==> src/rtl/fifo_sync_flags.sv <==
// fifo_sync_flags: single-clock FIFO with arbitrary depth, occupancy count,
// almost-full/almost-empty thresholds, sticky overflow/underflow flags and
// synchronous flush.
// Build option: define FIFO_SYNC_FWFT_EN for first-word-fall-through reads;
// otherwise rdata is registered with one cycle of latency and holds its value.
module fifo_sync_flags #(
  parameter int MEMORY_WIDTH  = 8,
  parameter int MEMORY_DEPTH  = 16,
  parameter int ADDRESS_SIZE  = 4,
  parameter int AFULL_THRESH  = 12,
  parameter int AEMPTY_THRESH = 2
) (
  input  logic                    clk,
  input  logic                    rst,
  input  logic                    flush,
  input  logic                    clr_err,
  input  logic                    w_en,
  input  logic [MEMORY_WIDTH-1:0] wdata,
  input  logic                    r_en,
  output logic [MEMORY_WIDTH-1:0] rdata,
  output logic                    full,
  output logic                    empty,
  output logic                    almost_full,
  output logic                    almost_empty,
  output logic [ADDRESS_SIZE:0]   count,
  output logic                    overflow,
  output logic                    underflow
);

  localparam logic [ADDRESS_SIZE:0]   L_DEPTH  = (ADDRESS_SIZE+1)'(MEMORY_DEPTH);
  localparam logic [ADDRESS_SIZE:0]   L_AFULL  = (ADDRESS_SIZE+1)'(AFULL_THRESH);
  localparam logic [ADDRESS_SIZE:0]   L_AEMPTY = (ADDRESS_SIZE+1)'(AEMPTY_THRESH);
  localparam logic [ADDRESS_SIZE-1:0] L_LAST   = ADDRESS_SIZE'(MEMORY_DEPTH - 1);

  logic [MEMORY_WIDTH-1:0] r_mem [0:MEMORY_DEPTH-1];
  logic [ADDRESS_SIZE-1:0] r_wptr;
  logic [ADDRESS_SIZE-1:0] r_rptr;
  logic [ADDRESS_SIZE:0]   r_count;
  logic                    r_overflow;
  logic                    r_underflow;

  logic w_full;
  logic w_empty;
  logic w_rd_ok;
  logic w_wr_ok;
  logic w_ovf_set;
  logic w_udf_set;

  // Pointers wrap at the last real entry, not at the power-of-two boundary.
  function automatic logic [ADDRESS_SIZE-1:0] f_next(input logic [ADDRESS_SIZE-1:0] p);
    if (p == L_LAST) return '0;
    return p + ADDRESS_SIZE'(1);
  endfunction

  // Status decode and accept logic; flush suppresses both accepts and errors.
  always_comb begin
    w_full    = (r_count == L_DEPTH);
    w_empty   = (r_count == '0);
    w_rd_ok   = r_en && !w_empty && !flush;
    w_wr_ok   = w_en && (!w_full || w_rd_ok) && !flush;
    w_ovf_set = w_en && !w_wr_ok && !flush;
    w_udf_set = r_en && !w_rd_ok && !flush;
  end

  // Storage array; deliberately not reset.
  always_ff @(posedge clk) begin
    if (w_wr_ok) r_mem[r_wptr] <= wdata;
  end

  // Pointer and occupancy registers.
  always_ff @(posedge clk or negedge rst) begin
    if (!rst) begin
      r_wptr  <= '0;
      r_rptr  <= '0;
      r_count <= '0;
    end else if (flush) begin
      r_wptr  <= '0;
      r_rptr  <= '0;
      r_count <= '0;
    end else begin
      if (w_wr_ok) r_wptr <= f_next(r_wptr);
      if (w_rd_ok) r_rptr <= f_next(r_rptr);
      case ({w_wr_ok, w_rd_ok})
        2'b10:   r_count <= r_count + 1'b1;
        2'b01:   r_count <= r_count - 1'b1;
        default: r_count <= r_count;
      endcase
    end
  end

  // Sticky error flags; a new error wins over clr_err in the same cycle.
  always_ff @(posedge clk or negedge rst) begin
    if (!rst) begin
      r_overflow  <= 1'b0;
      r_underflow <= 1'b0;
    end else begin
      if (w_ovf_set)    r_overflow <= 1'b1;
      else if (clr_err) r_overflow <= 1'b0;
      if (w_udf_set)    r_underflow <= 1'b1;
      else if (clr_err) r_underflow <= 1'b0;
    end
  end

`ifdef FIFO_SYNC_FWFT_EN
  // Head of queue is always visible; meaningless while empty.
  assign rdata = r_mem[r_rptr];
`else
  logic [MEMORY_WIDTH-1:0] r_rdata;

  // Registered read; old entry is captured even when a write hits the same slot.
  always_ff @(posedge clk or negedge rst) begin
    if (!rst)         r_rdata <= '0;
    else if (w_rd_ok) r_rdata <= r_mem[r_rptr];
  end

  assign rdata = r_rdata;
`endif

  assign full         = w_full;
  assign empty        = w_empty;
  assign almost_full  = (r_count >= L_AFULL);
  assign almost_empty = (r_count <= L_AEMPTY);
  assign count        = r_count;
  assign overflow     = r_overflow;
  assign underflow    = r_underflow;

endmodule

==> config.mk <==
export PLATFORM = ihp-sg13g2
export DESIGN_NAME = fifo_sync_flags
export DESIGN_NICKNAME = d
export VERILOG_FILES = /design/src/rtl/fifo_sync_flags.sv
export SDC_FILE = /design/constraint.sdc
export NUM_CORES = 1
export LEC_CHECK = 0
export ABC_CLOCK_PERIOD_IN_PS = 1470
export BUFFER_PORTS_ARGS = -buffer_cell sg13g2_buf_4
export CAP_MARGIN = 20
export CORE_AREA = 18 18 168 171
export CTS_CLUSTER_DIAMETER = 100
export DETAILED_ROUTE_END_ITERATION = 10
export DIE_AREA = 0 0 186 189
export PLACE_DENSITY = 0.79
export SYNTH_ARGS = -nofsm -noshare
export SYNTH_HDL_FRONTEND = slang
export SYNTH_SLANG_ARGS = --single-unit
==> constraint.sdc <==
create_clock -name clk -period 1.47 [get_ports clk]
set_input_delay 0.2205 -clock clk [delete_from_list [all_inputs] [get_ports clk]]
set_output_delay 0.2205 -clock clk [all_outputs]
set_load 0.01 [all_outputs]
==> ihp-sg13g2_excerpts/config.mk <==
# Some lines of ihp-sg13g2/config.mk
# A value set with ?= is a default, which the design's own settings replace.
export DONT_USE_CELLS += \
sg13g2_lgcp_1 \
sg13g2_sighold \
sg13g2_slgcp_1 \
sg13g2_dfrbp_2
export MIN_ROUTING_LAYER    ?= Metal2
export MAX_ROUTING_LAYER    ?= Metal5
==> ihp-sg13g2_excerpts/tech.lef <==
# Some lines of ihp-sg13g2/lef/sg13g2_tech.lef
LAYER Metal2
  TYPE ROUTING ;
  DIRECTION VERTICAL ;
  PITCH 0.48 ;
  WIDTH 0.20 ;
END Metal2
LAYER Metal3
  TYPE ROUTING ;
  DIRECTION HORIZONTAL ;
  PITCH 0.42 ;
  WIDTH 0.20 ;
END Metal3
LAYER Metal4
  TYPE ROUTING ;
  DIRECTION VERTICAL ;
  PITCH 0.48 ;
  WIDTH 0.20 ;
END Metal4
LAYER Metal5
  TYPE ROUTING ;
  DIRECTION HORIZONTAL ;
  PITCH 0.42 ;
  WIDTH 0.20 ;
END Metal5
# Some lines of ihp-sg13g2/lef/sg13g2_stdcell.lef
SITE CoreSite
  CLASS CORE ;
  SIZE 0.48 BY 3.78 ;
END CoreSite
==> ihp-sg13g2_excerpts/setRC.tcl <==
# Some lines of ihp-sg13g2/setRC.tcl
# kohm/um and pF/um, for estimates until the routed wires are extracted.
set_layer_rc -layer Metal2 -resistance 2.53519E-03 -capacitance 1.69121E-04
set_layer_rc -layer Metal3 -resistance 1.54329E-03 -capacitance 1.82832E-04
set_layer_rc -layer Metal4 -resistance 6.31424E-04 -capacitance 1.66454E-04
set_layer_rc -layer Metal5 -resistance 6.84051E-04 -capacitance 8.57431E-05
set_wire_rc -signal -resistance 2.07259E-03 -capacitance 1.73072E-04
set_wire_rc -clock -resistance 2.48603E-03 -capacitance 1.44812E-04
==> ihp-sg13g2_excerpts/cells.lib <==
/* Parts of the Liberty data used for synthesis and timing (excerpt, values as in the source). It
   holds, for a selection of cell families, the type with the most total area after synthesis of the
   first run. It also covers part of the worst setup path after synthesis of the first run. Delay
   tables are given for some arcs of that path, cut to the rows and columns near its slews and
   loads. Where several tables fit an arc's edges, the slowest sets its delay; tables that set no
   delay on this path are left out. Everything else is left out. */
/* ihp-sg13g2/lib/sg13g2_stdcell_typ_1p20V_25C.lib */
library (sg13g2_stdcell_typ_1p20V_25C) {
  delay_model : table_lookup;
  capacitive_load_unit (1,pf);
  leakage_power_unit : "1pW";
  time_unit : "1ns";
  voltage_unit : "1V";
  nom_temperature : 25;
  nom_voltage : 1.2;
  operating_conditions (sg13g2_stdcell_typ_1p20V_25C) {
    process : 1;
    temperature : 25;
    voltage : 1.2;
  }
  lu_table_template (TIMING_DELAY_7x7ds1) {
    variable_1 : input_net_transition;
    variable_2 : total_output_net_capacitance;
  }
  cell (sg13g2_and2_2) {
    area : 10.8864;
    pin (X) {
      direction : "output";
      function : "(A*B)";
      timing () {
        related_pin : "A";
        timing_sense : positive_unate;
        timing_type : combinational;
        cell_rise (TIMING_DELAY_7x7ds1) {
          index_1 ("0.3294, 0.6408");
          index_2 ("0.001, 0.0468, 0.078");
          values ( \
            "0.182449, 0.26686, 0.310517", \
            "0.23521, 0.328383, 0.37218" \
          );
        }
      }
    }
    pin (A) {
      direction : "input";
      capacitance : 0.00253864;
    }
    pin (B) {
      direction : "input";
      capacitance : 0.00255322;
    }
  }
  cell (sg13g2_buf_1) {
    area : 7.2576;
    cell_leakage_power : 110.317;
    pin (X) {
      direction : "output";
      function : "A";
    }
    pin (A) {
      direction : "input";
      capacitance : 0.00226339;
    }
  }
  cell (sg13g2_buf_16) {
    area : 45.36;
    pin (X) {
      direction : "output";
      function : "A";
      timing () {
        related_pin : "A";
        timing_sense : positive_unate;
        timing_type : combinational;
        cell_fall (TIMING_DELAY_7x7ds1) {
          index_1 ("0.0186, 0.0966, 0.174");
          index_2 ("0.001, 0.3744, 0.624");
          values ( \
            "0.0631229, 0.12956, 0.165312", \
            "0.100157, 0.167888, 0.203552", \
            "0.124746, 0.194519, 0.230303" \
          );
        }
      }
    }
    pin (A) {
      direction : "input";
      capacitance : 0.0170499;
    }
  }
  cell (sg13g2_dfrbpq_1) {
    area : 48.9888;
    cell_leakage_power : 510.516;
    pin (Q) {
      direction : "output";
      function : "IQ";
      timing () {
        related_pin : "CLK";
        timing_sense : non_unate;
        timing_type : rising_edge;
        cell_fall (TIMING_DELAY_7x7ds1) {
          index_1 ("0.0186, 0.0966");
          index_2 ("0.0234, 0.039, 0.0648");
          values ( \
            "0.209118, 0.243731, 0.300859", \
            "0.246853, 0.281603, 0.338701" \
          );
        }
      }
    }
    pin (CLK) {
      direction : "input";
      capacitance : 0.00276968;
    }
    pin (D) {
      direction : "input";
      capacitance : 0.00141962;
    }
    pin (RESET_B) {
      direction : "input";
      capacitance : 0.00508666;
    }
    ff (IQ,IQN) {
      clear : "RESET_B'";
      clocked_on : "CLK";
      next_state : "D";
    }
  }
  cell (sg13g2_mux2_1) {
    area : 18.144;
    cell_leakage_power : 246.339;
    pin (X) {
      direction : "output";
      function : "(!S*A0)+(S*A1)";
      timing () {
        related_pin : "S";
        timing_sense : negative_unate;
        timing_type : combinational;
        when : "(A0 * !A1)";
        cell_rise (TIMING_DELAY_7x7ds1) {
          index_1 ("0.0186, 0.0966, 0.174");
          index_2 ("0.001, 0.0234");
          values ( \
            "0.115562, 0.184804", \
            "0.148863, 0.218209", \
            "0.169573, 0.238893" \
          );
        }
      }
    }
    pin (A0) {
      direction : "input";
      capacitance : 0.00278055;
    }
    pin (A1) {
      direction : "input";
      capacitance : 0.00288461;
    }
    pin (S) {
      direction : "input";
      capacitance : 0.00505031;
    }
  }
  cell (sg13g2_nand2_1) {
    area : 7.2576;
    cell_leakage_power : 81.2456;
    pin (Y) {
      direction : "output";
      function : "!(A*B)";
    }
    pin (A) {
      direction : "input";
      capacitance : 0.00288593;
    }
    pin (B) {
      direction : "input";
      capacitance : 0.00297812;
    }
  }
  cell (sg13g2_nor2_2) {
    area : 10.8864;
    pin (Y) {
      direction : "output";
      function : "!(A+B)";
      timing () {
        related_pin : "A";
        timing_sense : negative_unate;
        timing_type : combinational;
        cell_fall (TIMING_DELAY_7x7ds1) {
          index_1 ("0.0186, 0.0966, 0.174");
          index_2 ("0.001, 0.0234, 0.039");
          values ( \
            "0.0236448, 0.0508169, 0.0683908", \
            "0.0488899, 0.091966, 0.11369", \
            "0.0630889, 0.119788, 0.147083" \
          );
        }
      }
    }
    pin (A) {
      direction : "input";
      capacitance : 0.00580332;
    }
    pin (B) {
      direction : "input";
      capacitance : 0.00560432;
    }
  }
  cell (sg13g2_nor4_2) {
    area : 21.7728;
    pin (Y) {
      direction : "output";
      function : "!(A+B+C+D)";
      timing () {
        related_pin : "A";
        timing_sense : negative_unate;
        timing_type : combinational;
        cell_rise (TIMING_DELAY_7x7ds1) {
          index_1 ("0.0186, 0.0966");
          index_2 ("0.001, 0.0468");
          values ( \
            "0.111204, 0.386114", \
            "0.13666, 0.41212" \
          );
        }
      }
    }
    pin (A) {
      direction : "input";
      capacitance : 0.00575888;
    }
    pin (B) {
      direction : "input";
      capacitance : 0.00571716;
    }
    pin (C) {
      direction : "input";
      capacitance : 0.00567206;
    }
    pin (D) {
      direction : "input";
      capacitance : 0.00553397;
    }
  }
  cell (sg13g2_or4_2) {
    area : 16.3296;
    pin (X) {
      direction : "output";
      function : "(A+B+C+D)";
      timing () {
        related_pin : "C";
        timing_sense : positive_unate;
        timing_type : combinational;
        cell_rise (TIMING_DELAY_7x7ds1) {
          index_1 ("0.0186, 0.0966");
          index_2 ("0.001, 0.0468");
          values ( \
            "0.0727112, 0.145715", \
            "0.115733, 0.189655" \
          );
        }
      }
    }
    pin (A) {
      direction : "input";
      capacitance : 0.00256792;
    }
    pin (B) {
      direction : "input";
      capacitance : 0.00249513;
    }
    pin (C) {
      direction : "input";
      capacitance : 0.0024635;
    }
    pin (D) {
      direction : "input";
      capacitance : 0.00237806;
    }
  }
}
Yosys cells after proc, flatten, opt, wreduce, memory -nomap -nowiden
Memories as Yosys holds them, arrays and structs flattened. A register that Yosys moved wholly into a read port is not among the register bits.
Index checks and enable logic that the tools add are counted.

storage, ports and cells
  flip-flop bits (word level) = 15
  memory bits (writable) = 128
  input bits = 14
  word-level logic and storage cells = 59
  memories = 1

cells by class
  $add $sub $neg = 4
  order comparisons = 2
  eq/ne operators = 5
  muxes and demuxes = 21
  reduce and logical (&&, ||, !) cells = 21

memories
  memory  depth  bits a word  rd ports  clocked after Yosys merged registers in  wr ports  line  text
  r_mem   16     8            1         1                                        1         35    logic [MEMORY_WIDTH-1:0] r_mem [0:MEMORY_DEPTH-1];

operator list
  kind                   count
  $mux W4                8
  $mux W1                11
  $pmux W5 S2            1
  $add A4 B1 Y4 const B  2
  $eq A4 B4 Y1 const B   2
  $logic_and A1 B1 Y1    8
  $reduce_bool A2 Y1     4
  $logic_not A1 Y1       6
  $add A5 B1 Y5 const B  1
  $eq A5 B5 Y1 const B   1
  $ge A5 B4 Y1 const B   1
  $le A5 B2 Y1 const B   1
  $logic_not A5 Y1       1
  $mux W5                1
  $sub A5 B1 Y5 const B  1
  $reduce_bool A3 Y1     1
  $eq A2 B1 Y1 const B   1
  $eq A2 B2 Y1 const B   1
  $logic_or A1 B1 Y1     1

Logic depth before layout (Yosys ltp)
Gate-level depths: netlist of the first run.

  depth after elaboration = 12
  gate-level depth with buffers = 8

Worst setup path after synthesis of the first run
Ideal clock, no wire load.

  path type = register to register
  from = register r_count[0] (netlist: count[0])
  to = memory r_mem[12][0]
  arrival time = 1211 ps
  slack = 140 ps
  stages on the path, launching flop included = 8
  buffers on the path = 2
  period minus slack after synthesis = 1330 ps
  cells stage by stage = dfrbpq_1 buf_16 nor4_2 and2_2 or4_2 nor2_2 buf_8 mux2_1

on the way
  longest elaborated chain between the ends = 9
  elaborated cells on any way between the ends = 11
  those cells by class = eq/ne: 1; mux: 2; reduce/logical: 8

ends and longest elaborated chain
  item                                 line  text
  start, declared                      38    logic [ADDRESS_SIZE:0] r_count;
  start signal, assigned               84    2'b10: r_count <= r_count + 1'b1;
  start signal, assigned               85    2'b01: r_count <= r_count - 1'b1;
  start signal, assigned               86    default: r_count <= r_count;
  $logic_not A5 Y1                     58    w_empty = (r_count == '0);
  $logic_not A1 Y1                     59    w_rd_ok = r_en && !w_empty && !flush;
  $logic_and A1 B1 Y1 (2 in series)    59
  $logic_or A1 B1 Y1 *                 60    w_wr_ok = w_en && (!w_full || w_rd_ok) && !flush;
  $logic_and A1 B1 Y1 * (2 in series)  60
  $mux W1 *                            67    if (w_wr_ok) r_mem[r_wptr] <= wdata;
  $mux W1 (implied by the code) *      67
  end, declared                        35

Mark *: on every way between the ends. The rest lies on a longest branch, timed or not.

Final worst setup path of the first run
  from = input flush
  to = memory r_mem[6][3]

on the way
  longest elaborated chain between the ends = 7

ends and longest elaborated chain
  item                             line    text
  start, declared                  15      input logic flush,
  $logic_not A1 Y1 *               59, 60
  $logic_and A1 B1 Y1              59
  $logic_or A1 B1 Y1               60
  $logic_and A1 B1 Y1              60
  $logic_and A1 B1 Y1 *            60
  $mux W1 *                        67
  $mux W1 (implied by the code) *  67

Marked as above.

Cells and area after synthesis of the first run, for the excerpt's cell types
instances and area
  cell type         count  area of all instances (um2)
  dfrbpq_1          151    7397.3
  mux2_1            137    2485.7
  buf_1             27     196.0
  nand2_1           19     137.9
  buf_16            1      45.4
  nor2_2            3      32.7
  nor4_2            1      21.8
  or4_2             1      16.3
  and2_2            1      10.9
  other types (29)  145    2647.2
  all cells         486    12991.1

Cell delays on the worst setup path before layout of the first run
Ideal clock, no wire load.

launch
  path type = register to register
  launch clock arrival = 0.0000 ns

arcs
  cell type  pins      transitions   input transition (ns)  fanout  output load (pF)  arc delay (ns)
  dfrbpq_1   CLK to Q  rise to fall  0.0000                 2       0.0268            0.2076
  buf_16     A to X    fall to fall  0.0887                 7       0.0259            0.1009
  nor4_2     A to Y    fall to rise  0.0232                 9       0.0334            0.3074
  and2_2     A to X    rise to rise  0.3378                 4       0.0148            0.2093
  or4_2      C to X    rise to rise  0.0595                 4       0.0230            0.1306
  nor2_2     A to Y    rise to fall  0.0628                 1       0.0084            0.0500
  buf_8      A to X    fall to fall  0.0326                 8       0.0400            0.0835
  mux2_1     S to X    fall to rise  0.0309                 1       0.0014            0.1221

at the end point
  arrival time = 1.2113 ns
  data required time = 1.3508 ns
  slack = 0.1395 ns

==> reports/summary.md, run 1 <==
The flow ran to the end, but the final reports show violations. The final reports fail on max-fanout violations. The clock latency of the later-clocked register in the worst-skew pair is 370 ps.

Slowest library cell on the worst path: sg13g2_nand2_1. The run gives 0 as the number of antenna violations at the first check in global routing. The wire-length estimate of the detail-placed layout is 15900 µm. In this run the power density over the cells is 780 mW/mm². The signal on the critical path passes through dlygate4sd3_1, buf_4, nand2b_1, nor2_1, nand2_1, mux2_1. Clock tree synthesis found a total of 151 sinks. Setup repair after global routing left no endpoint under its margin. VDD sags by at most 7.01 mV. STA classifies the critical path endpoint as a flip-flop.

The highest layer touched by signal routing is Metal5. Along the worst path, the maximum fanout reaches 8. The initialized floorplan defines 40 standard-cell rows. Averaged over all synthesized cells, the footprint is 26.7 µm². In the post-synthesis netlist, the biggest area contributors are sg13g2_dfrbpq_1 (57%), sg13g2_mux2_1 (19%), sg13g2_mux4_1 (12%). sg13g2_dfrbpq_1 takes more of the synthesized area than any other cell. The setup TNS is 0 ps. The final layout contains routed wiring with a total length of 22300 µm.

After layout, the minimum clock period comes to 1390 ps. The startpoint type of the worst setup path was a primary input. The tightest min-delay check is of the primary input to flip-flop type.

The tools report the number of global-route vias before repair as 4769. The leakage power summed over all cells was 541 nW. The post-route fraction of the period consumed by the critical path works out to 94.6%. The tools report the core footprint as 0.0226 mm².

Port buffering added 32 buffers. Data on the critical path is required at its endpoint by 1720 ps. Among cell families on the critical path, the largest total delay comes from simple AND/OR/NAND/NOR gates. The die width works out to 186 µm. The number of antenna diodes in the final layout is 0.

The clock slew seen by the registers of the worst setup and hold paths was 30 ps; the total cell area at the placement stage was 0.0145 mm². The logs give 0 for the number of max-slew violations in the final report and 4 for the number of iterations in the first detailed-routing pass. The Metal2 layer wirelength in the final routing is 12000 µm. For the pin with the worst max-slew slack, the measured transition is 493 ps. For the worst setup path, the data arrival time is 1640 ps. For this run, design rule violations remaining after detail routing come to 0.

The number of placed I/O pins was 33; the top cell type's share of synthesized area was 56.9%. The final route contains 4345 vias. TritonCTS built the clock tree. The synthesized design contains 151 register bits. The layout net count came out at 730.

The run gives 9560 µm as the total Metal3 wirelength after detailed routing. The tap cell instance count was 0; the global-route wire length before repair was 34900 µm. Total count of hold-check failures in the final report: 0. The routed via count divided by cell count is 6.01, and the number of nets with antenna violations after routing is 0. The congestion estimate from routability-driven global placement came to 0.468. After synthesis, the netlist uses 38 different library cells.

Relative to the synthesized area, the layout overhead comes to 24.1%. The H-tree was split into 5 levels. In this run, CTS created clock tree buffers numbering 49.

The mapped netlist covers 0.0130 mm². The count of yosys warnings during synthesis is 1, and the number of buffer and inverter instances along the worst setup path is 2. The run gives 57.4% as the starting density of the core. The area enclosed by the die boundary is 0.0352 mm².

The worst setup path is of the primary input to flip-flop kind. The routed design uses 689 µm of Metal4 wire. Static timing analysis puts the maximum clock frequency at 719 MHz.

For this run, the register share of the synthesized area comes to 56.9%. In this run, the number of DRC markers left after iteration 0 of detailed routing was 179. The clock passes through at most 3 buffers. The summed area of non-filler cells in the final layout is 0.0161 mm².

The area used by sequential logic in the layout was 0.00740 mm²; the filler-free cell count of the finished design was 723. The filler cells instantiated in the layout total 921. The global routing usage summed across all routing layers was 8.94%; the final core area utilization was 71.2%. Dividing the detail-routed wire length by the instance count gives 30.8 µm. The die is 189 µm tall. After global routing the overflow that remains totals 0. The worst pin sits at a relative slew slack of 80.3%.

Setup violations remaining at the end of the flow were counted as 0. Entering global routing, the biggest net connects 17 pins. Layout cell share with drive strength beyond 1: 16.0%. Synthesis produced 486 cells. Number of max-fanout violations in the final report: 1. In this design, the stage delay of the slowest critical-path cell is 380 ps. The tools report the total placed cells including tap cells as 658. The run gives 6.90 ps as the final setup skew.

The cell sitting at the root of the clock tree is a sg13g2_buf_8. Summing all multi-input logic gate instances after layout gives 0.00501 mm². The max capacitance violation total came out at 0.
[per-layer routing]
metal / up-vias / GRT usage [%]
Metal1: 2262 / -
Metal2: 1994 / 22.2
Metal3: 87 / 14.1
Metal4: 2 / 0.199
Metal5: - / 0
[worst min-delay path: stages]
cell and delay [ps]:
sg13g2_buf_4 70, sg13g2_nor2b_1 30, sg13g2_a21o_1 70
[registers in the layout (all words and copies together) (netlist names)]
| name | cells |
|---|---|
| count | 5 |
| r_wptr | 4 |
| rdata | 8 |
| r_mem | 128 |
| overflow | 1 |
| r_rptr | 4 |
| underflow | 1 |
[what timing repair did]
| item | in CTS | in global routing |
|---|---|---|
| hold buffers | 1 | 0 |
| setup buffers | 2 | 4 |
| endpoints found under the hold margin | 1 | 0 |
| pin swaps | 1 | 1 |
| resized for setup | 3 | 4 |
| setup endpoints to repair | 16 | 15 |
| cloned | 0 | 0 |
[synthesized netlist by cell type]
cell type        count
sg13g2_dfrbpq_1    151
sg13g2_mux2_1      137
sg13g2_mux4_1       40
sg13g2_buf_1        27
sg13g2_nand2_1      19
sg13g2_nor2_1       15
sg13g2_buf_2        12
sg13g2_buf_4         8
sg13g2_nor2b_1       8
sg13g2_nand3_1       7
sg13g2_xor2_1        7
sg13g2_and2_1        6
sg13g2_nand2b_1      5
sg13g2_o21ai_1       5
sg13g2_buf_8         4
sg13g2_inv_1         4
sg13g2_a21oi_1       3
sg13g2_nor2_2        3
sg13g2_a21o_1        2
sg13g2_a221oi_1      2
sg13g2_nand4_1       2
sg13g2_nor3_1        2
sg13g2_nor3_2        2
sg13g2_a21oi_2       1
sg13g2_a22oi_1       1
sg13g2_and2_2        1
sg13g2_and3_2        1
sg13g2_and4_1        1
sg13g2_buf_16        1
sg13g2_nand2_2       1
sg13g2_nand2b_2      1
sg13g2_nand3b_1      1
sg13g2_nor4_1        1
sg13g2_nor4_2        1
sg13g2_or3_1         1
sg13g2_or4_2         1
sg13g2_tiehi         1
sg13g2_xnor2_1       1
[area by class of cell]
type | instances | share of cell area, %
sequential | 151 | 45.9
multi-input combinational | 278 | 31.1
clock buffer | 49 | 9.33
timing repair buffer | 104 | 7.45
tie | 128 | 5.76
clock inverter | 9 | 0.304
inverter | 4 | 0.146
[power breakdown]
| group | internal [mW] | total (mW) | switching, mW |
|---|---|---|---|
| Sequential | 6.22 | 6.45 | 0.225 |
| Clock | 3.24 | 4.67 | 1.43 |
| Combinational | 0.888 | 1.45 | 0.562 |
| Total | 10.4 | 12.6 | 2.21 |
[stage by stage]
step	setup WS (ps)	total power, mW	hold slack [ps]
2_1_floorplan	140	7.38	292
3_3_place_gp	58.0	7.79	308
3_5_place_dp	5.88	7.84	310
4_1_cts	8.36	12.6	24.9
5_1_grt	2.93	13.0	13.1
6_report	79.3	12.6	48.0
[cells by family (layout without fill, tap and decap cells)]
family | after synthesis | in the layout | share of synthesized area, %
mux | 177 | 177 | 30.9
buf+inv | 56 | 166 | 4.48
compound gates | 14 | 14 | 1.17
xor+xnor | 8 | 8 | 0.894
flops | 151 | 151 | 56.9
other cells | 1 | 128 | 0.0559
simple gates | 79 | 79 | 5.59
[worst paths after layout]
kind                       cells past startpoint                     to  slack, ps             startpoint
max                                            6  r_mem[6][3]$_DFFE_PP_         80                  flush
min                                            3  underflow$_DFFE_PN0P_         50                clr_err
max reg2reg                                    7  r_mem[6][3]$_DFFE_PP_        100   count[0]$_DFFE_PN0P_
min reg2reg                                    1  r_mem[5][5]$_DFFE_PP_        310  r_mem[5][5]$_DFFE_PP_
max in group asynchronous                      3   rdata[4]$_DFFE_PN0P_        940                    rst
min in group asynchronous                      1   count[1]$_DFFE_PN0P_         60                    rst
[cell usage in the layout, fill, tap and decap left out, drive strengths merged, types with 6 or more instances in the layout]
cell,count
nor2b,8
xor2,7
inv,13
nand2b,6
mux4,40
mux2,137
tiehi,128
nor2,18
buf,152
dfrbpq,151
nand3,7
and2,7
nand2,20
Note: power is estimated with default switching activity, not from simulation.
==> run 2, diff against run 1 <==
Settings changed: ABC_CLOCK_PERIOD_IN_PS 1470 to 1600.
Clock period 1.47 ns to 1.6 ns, I/O delays scaled along.
==> run 2 against run 1 <==
The flow still finishes with violations (max-fanout violations). Total power down 8.9%. Sequential power down 8.1%. Non-clock buffer count down 10. Largest power group unchanged.
==> reports/summary.md, run 2 (same netlist as run 1, synthesis figures left out) <==
For the filler-free cell count of the finished design, the log shows 713 (was 723). The worst voltage drop across the vdd grid is 9.04 mV (was 7.01 mV), and the slew at the pin closest to its max-slew limit is 524 ps (was 493 ps). For the Metal2 layer wirelength in the final routing, the log shows 12100 µm (was 12000 µm).

The total count of hold-check failures in the final report was 0 (unchanged). Number of fill cells in the layout: 925 (was 921). First-iteration detailed-routing DRC count: 265 (was 179). The run finished, with violations left.

Logic gate share of total power: 11.0% (was 11.5%). For the maximum clock frequency, the log shows 652 MHz. The level count of the clock H-tree was 5 (unchanged); the number of antenna violations at the first check in global routing was 0 (unchanged).

Setup TNS: 0 ps (unchanged). The data arrival time of the critical path is 1290 ps (was 1640 ps), and the final core area utilization is 70.4% (was 71.2%). The number of global-route vias before repair is 4748 (was 4769). The tools report the core footprint as 0.0226 mm² (unchanged). The total vias in the final route is 4381 (was 4345), and the number of endpoints failing setup at the final stage is 0 (unchanged). The pin count of the biggest net entering global routing was 17 (unchanged).

The clock latency of the later-clocked register in the worst-skew pair is 360 ps (was 370 ps), and the site row count is 40 (unchanged). The run gives 720 (was 730) as the layout net count. TritonCTS built the clock tree. The shortest period the worst path allows is 1530 ps. The clock network fraction of total power was 37.2% (about the same); the flip-flop count of the largest register, all copies and words added was 128 (unchanged). The routability-driven placement congestion ratio is 0.465 (was 0.468). The tools report the number of remaining DRC errors as 0 (unchanged). The total net switching power is 2.00 mW (was 2.21 mW).

The global-route wire length before repair is 35800 µm (was 34900 µm). The number of antenna diodes is 0 (unchanged). Type of the worst setup path: flip-flop to primary output (was primary input to flip-flop). Number of buffers inserted for hold repair after clock tree synthesis: 0 (was 1). The number of iterations in the first detailed-routing pass was 4 (unchanged); the routed via count divided by cell count was 6.14 (was 6.01). The relative slew slack was 79.1% (was 80.3%). The tools report the total Metal3 wirelength after detailed routing as 10300 µm (was 9560 µm). The tools report the endpoint kind of the worst setup timing path as a primary output (was a flip-flop). The total placed cells including tap cells is 654 (was 658). The total CTS buffers was 49 (unchanged); the leakage power summed over all cells was 548 nW (was 541 nW).

The type of the worst min-delay path is primary input to flip-flop (unchanged). The area growth from synthesis to layout works out to 22.7% (was 24.1%). The number of max-slew violations in the final report is 0 (unchanged). Power density over cell area: 719 mW/mm² (was 780 mW/mm²). The die width is 186 µm (unchanged), and the part of the power in registers is 51.8% (was 51.3%). The tools report the tap cell instance count as 0 (unchanged). The sum of Metal4 wire segment lengths after detailed routing is 766 µm (was 689 µm), and the number of sinks driven by the clock tree is 151 (unchanged). The tools report the startpoint type of the worst setup path as a flip-flop (was a primary input). The top routing layer in use is Metal4 (was Metal5). Commonest non-fill, non-tap cells in the layout: sg13g2_dfrbpq_1 (151), sg13g2_mux2_1 (137), sg13g2_tiehi (128) (was sg13g2_dfrbpq_1 (149), sg13g2_mux2_1 (137), sg13g2_tiehi (128)). The clock slew seen by the registers of the worst setup and hold paths was 30 ps (about the same); the multi-input combinational cell area was 0.00500 mm² (was 0.00501 mm²). The tools report the number of max-fanout violations in the final report as 1 (unchanged).

The routed wire length is 23100 µm (was 22300 µm). Register ranked first by flip-flop count: r_mem (unchanged). The chip height was 189 µm (unchanged). The number of placed I/O pins was 33 (unchanged).

For the internal power consumption, the log shows 9.45 mW (was 10.4 mW). Layout cell share with drive strength beyond 1: 15.0% (was 16.0%). The run gives 0 (unchanged) as the max capacitance violation total. Failing checks: max-fanout violations (unchanged). The logs give 0 (unchanged) for the remaining global-route overflow and 1360 ps (was 1720 ps) for the required time of the worst setup path. The total of buffers placed on input and output ports is 32 (unchanged), and the global routing usage summed across all routing layers is 9.14% (was 8.94%). The tools report the area enclosed by the die boundary as 0.0352 mm² (unchanged). The number of buffers between clock root and the deepest sink was 3 (unchanged); the starting density of the core was 57.4% (unchanged). The largest driver fanout on the critical path works out to 8 (unchanged). The most frequent standard cell in the layout excluding fill and tap cells is sg13g2_dfrbpq_1 (unchanged). The number of nets with antenna violations after routing is 0 (unchanged).

The tools report the buffer cell driving the clock tree root as sg13g2_buf_8 (unchanged). The tools report the final setup skew as 4.54 ps (was 6.90 ps). For the total power of the final layout, the log shows 11.5 mW (was 12.6 mW). The area used by sequential logic in the layout was 0.00740 mm² (about the same); the post-route fraction of the period consumed by the critical path was 95.8%. Routed length per instance: 32.4 µm (was 30.8 µm). The post-detailed-placement half-perimeter wirelength was 16500 µm (was 15900 µm); the net switching share of the total power was 17.5% (was 17.6%).

The post-route worst hold slack came out at 77.2 ps (was 48.0 ps).
-- run 2: area by class of cell --
type	count	area share (%)
tie	128	5.83
clock inverter	9	0.307
clock buffer	49	9.44
sequential	151	46.4
inverter	4	0.137
multi-input combinational	278	31.4
timing repair buffer	94	6.49
-- run 2: path summary, 6_finish.rpt --
kind	from	to	slack [ps]	depth (start not counted)
setup / recovery	count[1]$_DFFE_PN0P_	empty	70	5
hold / removal	wdata[5]	r_mem[15][5]$_DFFE_PP_	80	2
setup reg to reg	count[1]$_DFFE_PN0P_	r_mem[10][3]$_DFFE_PP_	100	6
hold reg to reg	r_mem[7][3]$_DFFE_PP_	r_mem[7][3]$_DFFE_PP_	310	1
max in group asynchronous	rst	rdata[0]$_DFFE_PN0P_	1120	2
min in group asynchronous	rst	count[2]$_DFFE_PN0P_	100	1
-- run 2: worst max-delay path: stages, from the launching register on --
cell	delay (ps)
sg13g2_dfrbpq_1	240
sg13g2_nor4_2	210
sg13g2_buf_4	170
sg13g2_nand2b_2	100
sg13g2_inv_1	90
sg13g2_buf_4	110
-- run 2: power groups by stage --
stage | clock (mW) | sequential [mW] | combinational, mW
after global routing | 4.47 | 5.97 | 1.36
after global placement | 0 | 5.96 | 1.21
final | 4.26 | 5.93 | 1.26
after floorplan | 0 | 5.90 | 0.882
after detailed placement | 0 | 5.97 | 1.22
after CTS | 4.29 | 5.94 | 1.25
-- run 2: metrics by stage --
| stage | setup WS, ps | area (µm²) |
|---|---|---|
| 2_1_floorplan | 270 | 13900 |
| 3_3_place_gp | 75.8 | 14400 |
| 3_5_place_dp | 52.2 | 14400 |
| 4_1_cts | 38.0 | 15900 |
| 5_1_grt | -7.53 | 15900 |
| 6_report | 67.3 | 15900 |
-- run 2: layer usage --
metal / global-route usage, % / vias up
Metal1: - / 2244
Metal2: 22.6 / 2046
Metal3: 14.4 / 91
Metal4: 0.324 / 0
Metal5: 0 / -
-- run 2: timing repair --
item / in CTS / in global routing
cloned: 0 / 0
setup buffers: 0 / 1
resized for setup: 1 / 1
hold endpoints to repair: 0 / 0
pin swaps: 0 / 1
setup endpoints to repair: 1 / 4
==> run 3, diff against run 2 <==
Settings changed: ABC_CLOCK_PERIOD_IN_PS 1600 to 1500, BUFFER_PORTS_ARGS -buffer_cell sg13g2_buf_4 to default, CTS_CLUSTER_SIZE from default to 7, DONT_BUFFER_PORTS from default to 1, PLACE_DENSITY 0.79 to 0.77.
Clock period 1.6 ns to 1.5 ns, I/O delays scaled along.
==> run 3 against run 2 <==
Combinational power decreased by 6%. The flow still finishes with violations (max-fanout violations). Sequential power increased by 6.9%. Worst hold slack got worse by 47 ps. Clock power increased by 8.0%. Worst setup slack improved by 21 ps. Largest power group unchanged. Register-to-register slack about the same. Critical path depth unchanged. First-iteration DRC count increased by 19%.
==> reports/summary.md, run 3 (same netlist as run 1, synthesis figures left out) <==
The logs give 151 (unchanged) for the number of sinks driven by the clock tree and 12200 µm (was 12100 µm) for the Metal2 layer wirelength in the final routing. The final setup skew was 5.23 ps (was 4.54 ps). The tools report the total power of the final layout as 12.1 mW (was 11.5 mW). The tools report the required time of the worst setup path as 1270 ps (was 1360 ps). The area enclosed by the die boundary came out at 0.0352 mm² (unchanged).

TritonCTS built the clock tree. The number of placed I/O pins was 33 (unchanged). The layout net count was 707 (was 720); the number of iterations in the first detailed-routing pass was 4 (unchanged).

The logs give 24 (was 17) for the pin count of the biggest net entering global routing and 974 µm (was 766 µm) for the sum of Metal4 wire segment lengths after detailed routing. The chip height is 189 µm (unchanged). The number of antenna violations at the first check in global routing is 0 (unchanged). The total vias in the final route is 4366 (was 4381). The run gives 0 (unchanged) as the tap cell instance count.

The global-route wire length before repair is 34600 µm (was 35800 µm), and the number of buffers between clock root and the deepest sink is 3 (unchanged). For the number of remaining DRC errors, the log shows 0 (unchanged). The number of global-route vias before repair was 4617 (was 4748). The routability-driven placement congestion ratio came out at 0.459 (was 0.465). The starting density of the core was 57.4% (unchanged); the slew at the pin closest to its max-slew limit was 456 ps (was 524 ps). Failing checks: max-fanout violations (unchanged). Setup repair after global routing left no endpoint under its margin.

The routed length per instance was 34.1 µm (was 32.4 µm). The tools report the number of nets with antenna violations after routing as 0 (unchanged). The tools report the global routing usage summed across all routing layers as 8.93% (was 9.14%).

Commonest non-fill, non-tap cells in the layout: sg13g2_dfrbpq_1 (151), sg13g2_mux2_1 (137), sg13g2_tiehi (128) (unchanged). The tools report the worst setup slack for register-to-register paths as 100 ps (about the same). The remaining global-route overflow was 0 (unchanged); the data arrival time of the critical path was 1190 ps (was 1290 ps). Based on the critical path, the design can be clocked at up to 708 MHz.

The post-route fraction of the period consumed by the critical path is 94.1%. The hold-critical path depth was 3 (was 2). The layout cell share with drive strength beyond 1 is 12.3% (was 15.0%). The relative slew slack is 81.8% (was 79.1%). The power density over cell area is 766 mW/mm² (was 719 mW/mm²), and the total of buffers placed on input and output ports is 0 (was 32). The level count of the clock H-tree is 5 (unchanged), and the routed via count divided by cell count is 6.24 (was 6.14). The core footprint is 0.0226 mm² (unchanged), and the post-detailed-placement half-perimeter wirelength is 15300 µm (was 16500 µm). The max capacitance violation total came out at 0 (unchanged). The flip-flop count of the largest register, all copies and words added works out to 128 (unchanged). The register ranked first by flip-flop count is r_mem (unchanged).

The run gives 49 (unchanged) as the total CTS buffers. The buffer cell driving the clock tree root is sg13g2_buf_8 (unchanged). First-iteration detailed-routing DRC count: 315 (was 265). The most frequent standard cell in the layout excluding fill and tap cells was sg13g2_dfrbpq_1 (unchanged). The type of the worst min-delay path was primary input to flip-flop (unchanged). The total count of hold-check failures in the final report was 0 (unchanged); the site row count was 40 (unchanged). The number of endpoints failing setup at the final stage came out at 0 (unchanged). The run gives 23900 µm (was 23100 µm) as the routed wire length.

The run gives 0 (unchanged) as the number of max-slew violations in the final report. The number of antenna diodes was 0 (unchanged). Counting I/O delays and the setup requirement, the final critical path takes 1410 ps. The die width is 186 µm (unchanged), and the leakage power summed over all cells is 556 nW (was 548 nW). Type of the worst setup path: flip-flop to primary output (unchanged).

The final core area utilization is 69.8% (was 70.4%). For the clock latency of the later-clocked register in the worst-skew pair, the log shows 370 ps (was 360 ps). The run gives 10700 µm (was 10300 µm) as the total Metal3 wirelength after detailed routing. The endpoint kind of the worst setup timing path was a primary output (unchanged). The area growth from synthesis to layout is 21.7% (was 22.7%). The setup TNS was 0 ps (unchanged); the largest driver fanout on the critical path was 8 (unchanged). The number of cells on the worst reg-to-reg path works out to 6 (unchanged).

The number of buffers inserted to repair setup after CTS is 0 (unchanged), and the number of max-fanout violations in the final report is 1 (unchanged). The tools report the worst voltage drop across the vdd grid as 6.23 mV (was 9.04 mV). The tools report the startpoint type of the worst setup path as a flip-flop (unchanged). The clock slew seen by the registers of the worst setup and hold paths was 30 ps (about the same). The run finished, with violations left.
## run 3: changes by cell type in the layout (fill, tap and decap cells not counted), sizes merged
cell         delta
dlygate4sd3    +17
buf            -30
## run 3: report_power, final
part | internal, mW | switching (mW)
Combinational | 0.683 | 0.496
Sequential | 6.10 | 0.248
Clock | 3.18 | 1.42
Total | 9.96 | 2.16
## run 3: layout make-up
type | count | area [µm²]
Sequential cell | 151 | 7400
Fill cell | 928 | 6830
Multi-Input combinational cell | 278 | 5000
Clock buffer | 49 | 1500
Tie cell | 128 | 929
Timing Repair Buffer | 81 | 909
Clock inverter | 9 | 49.0
Inverter | 4 | 23.6
## run 3: path summary, 6_finish.rpt
path                                    endpoint             startpoint
setup / recovery                           empty   count[2]$_DFFE_PN0P_
hold / removal             r_rptr[0]$_DFFE_PN0P_                   r_en
setup reg to reg           r_mem[0][0]$_DFFE_PP_   count[4]$_DFFE_PN0P_
hold reg to reg            r_mem[5][6]$_DFFE_PP_  r_mem[5][6]$_DFFE_PP_
max in group asynchronous   overflow$_DFFE_PN0P_                    rst
min in group asynchronous   rdata[7]$_DFFE_PN0P_                    rst
## run 3: worst max-delay path, stage by stage (launching register included)
cell and delay, ps:
sg13g2_dfrbpq_1 230, sg13g2_nor4_2 140, sg13g2_buf_4 170, sg13g2_nand2b_2 80, sg13g2_buf_2 130, sg13g2_inv_2 60
## run 3: stage by stage
step | hold slack, ps | cells | instance area [µm²] | worst slack, ps
3_3_place_gp | 287 | 602 | 13800 | 142
2_1_floorplan | 292 | 613 | 13900 | 170
5_1_grt | 39.5 | 700 | 15800 | 0.722
3_5_place_dp | 287 | 602 | 13800 | 124
6_report | 29.9 | 700 | 15800 | 88.2
4_1_cts | 7.97 | 676 | 15600 | 22.6
## run 3: layer usage
metal	vias to the layer above	GRT usage, %	share of wire, %
Metal1	2215	-	-
Metal2	2035	22.1	51
Metal3	114	14.3	45
Metal4	2	0.0996	4.1
Metal5	-	0	0
## run 3: timing repair
action	CTS	global route
hold buffers	16	1
endpoints found under the hold margin	161	1
endpoints found under the setup margin	1	9
gates resized for setup	1	4
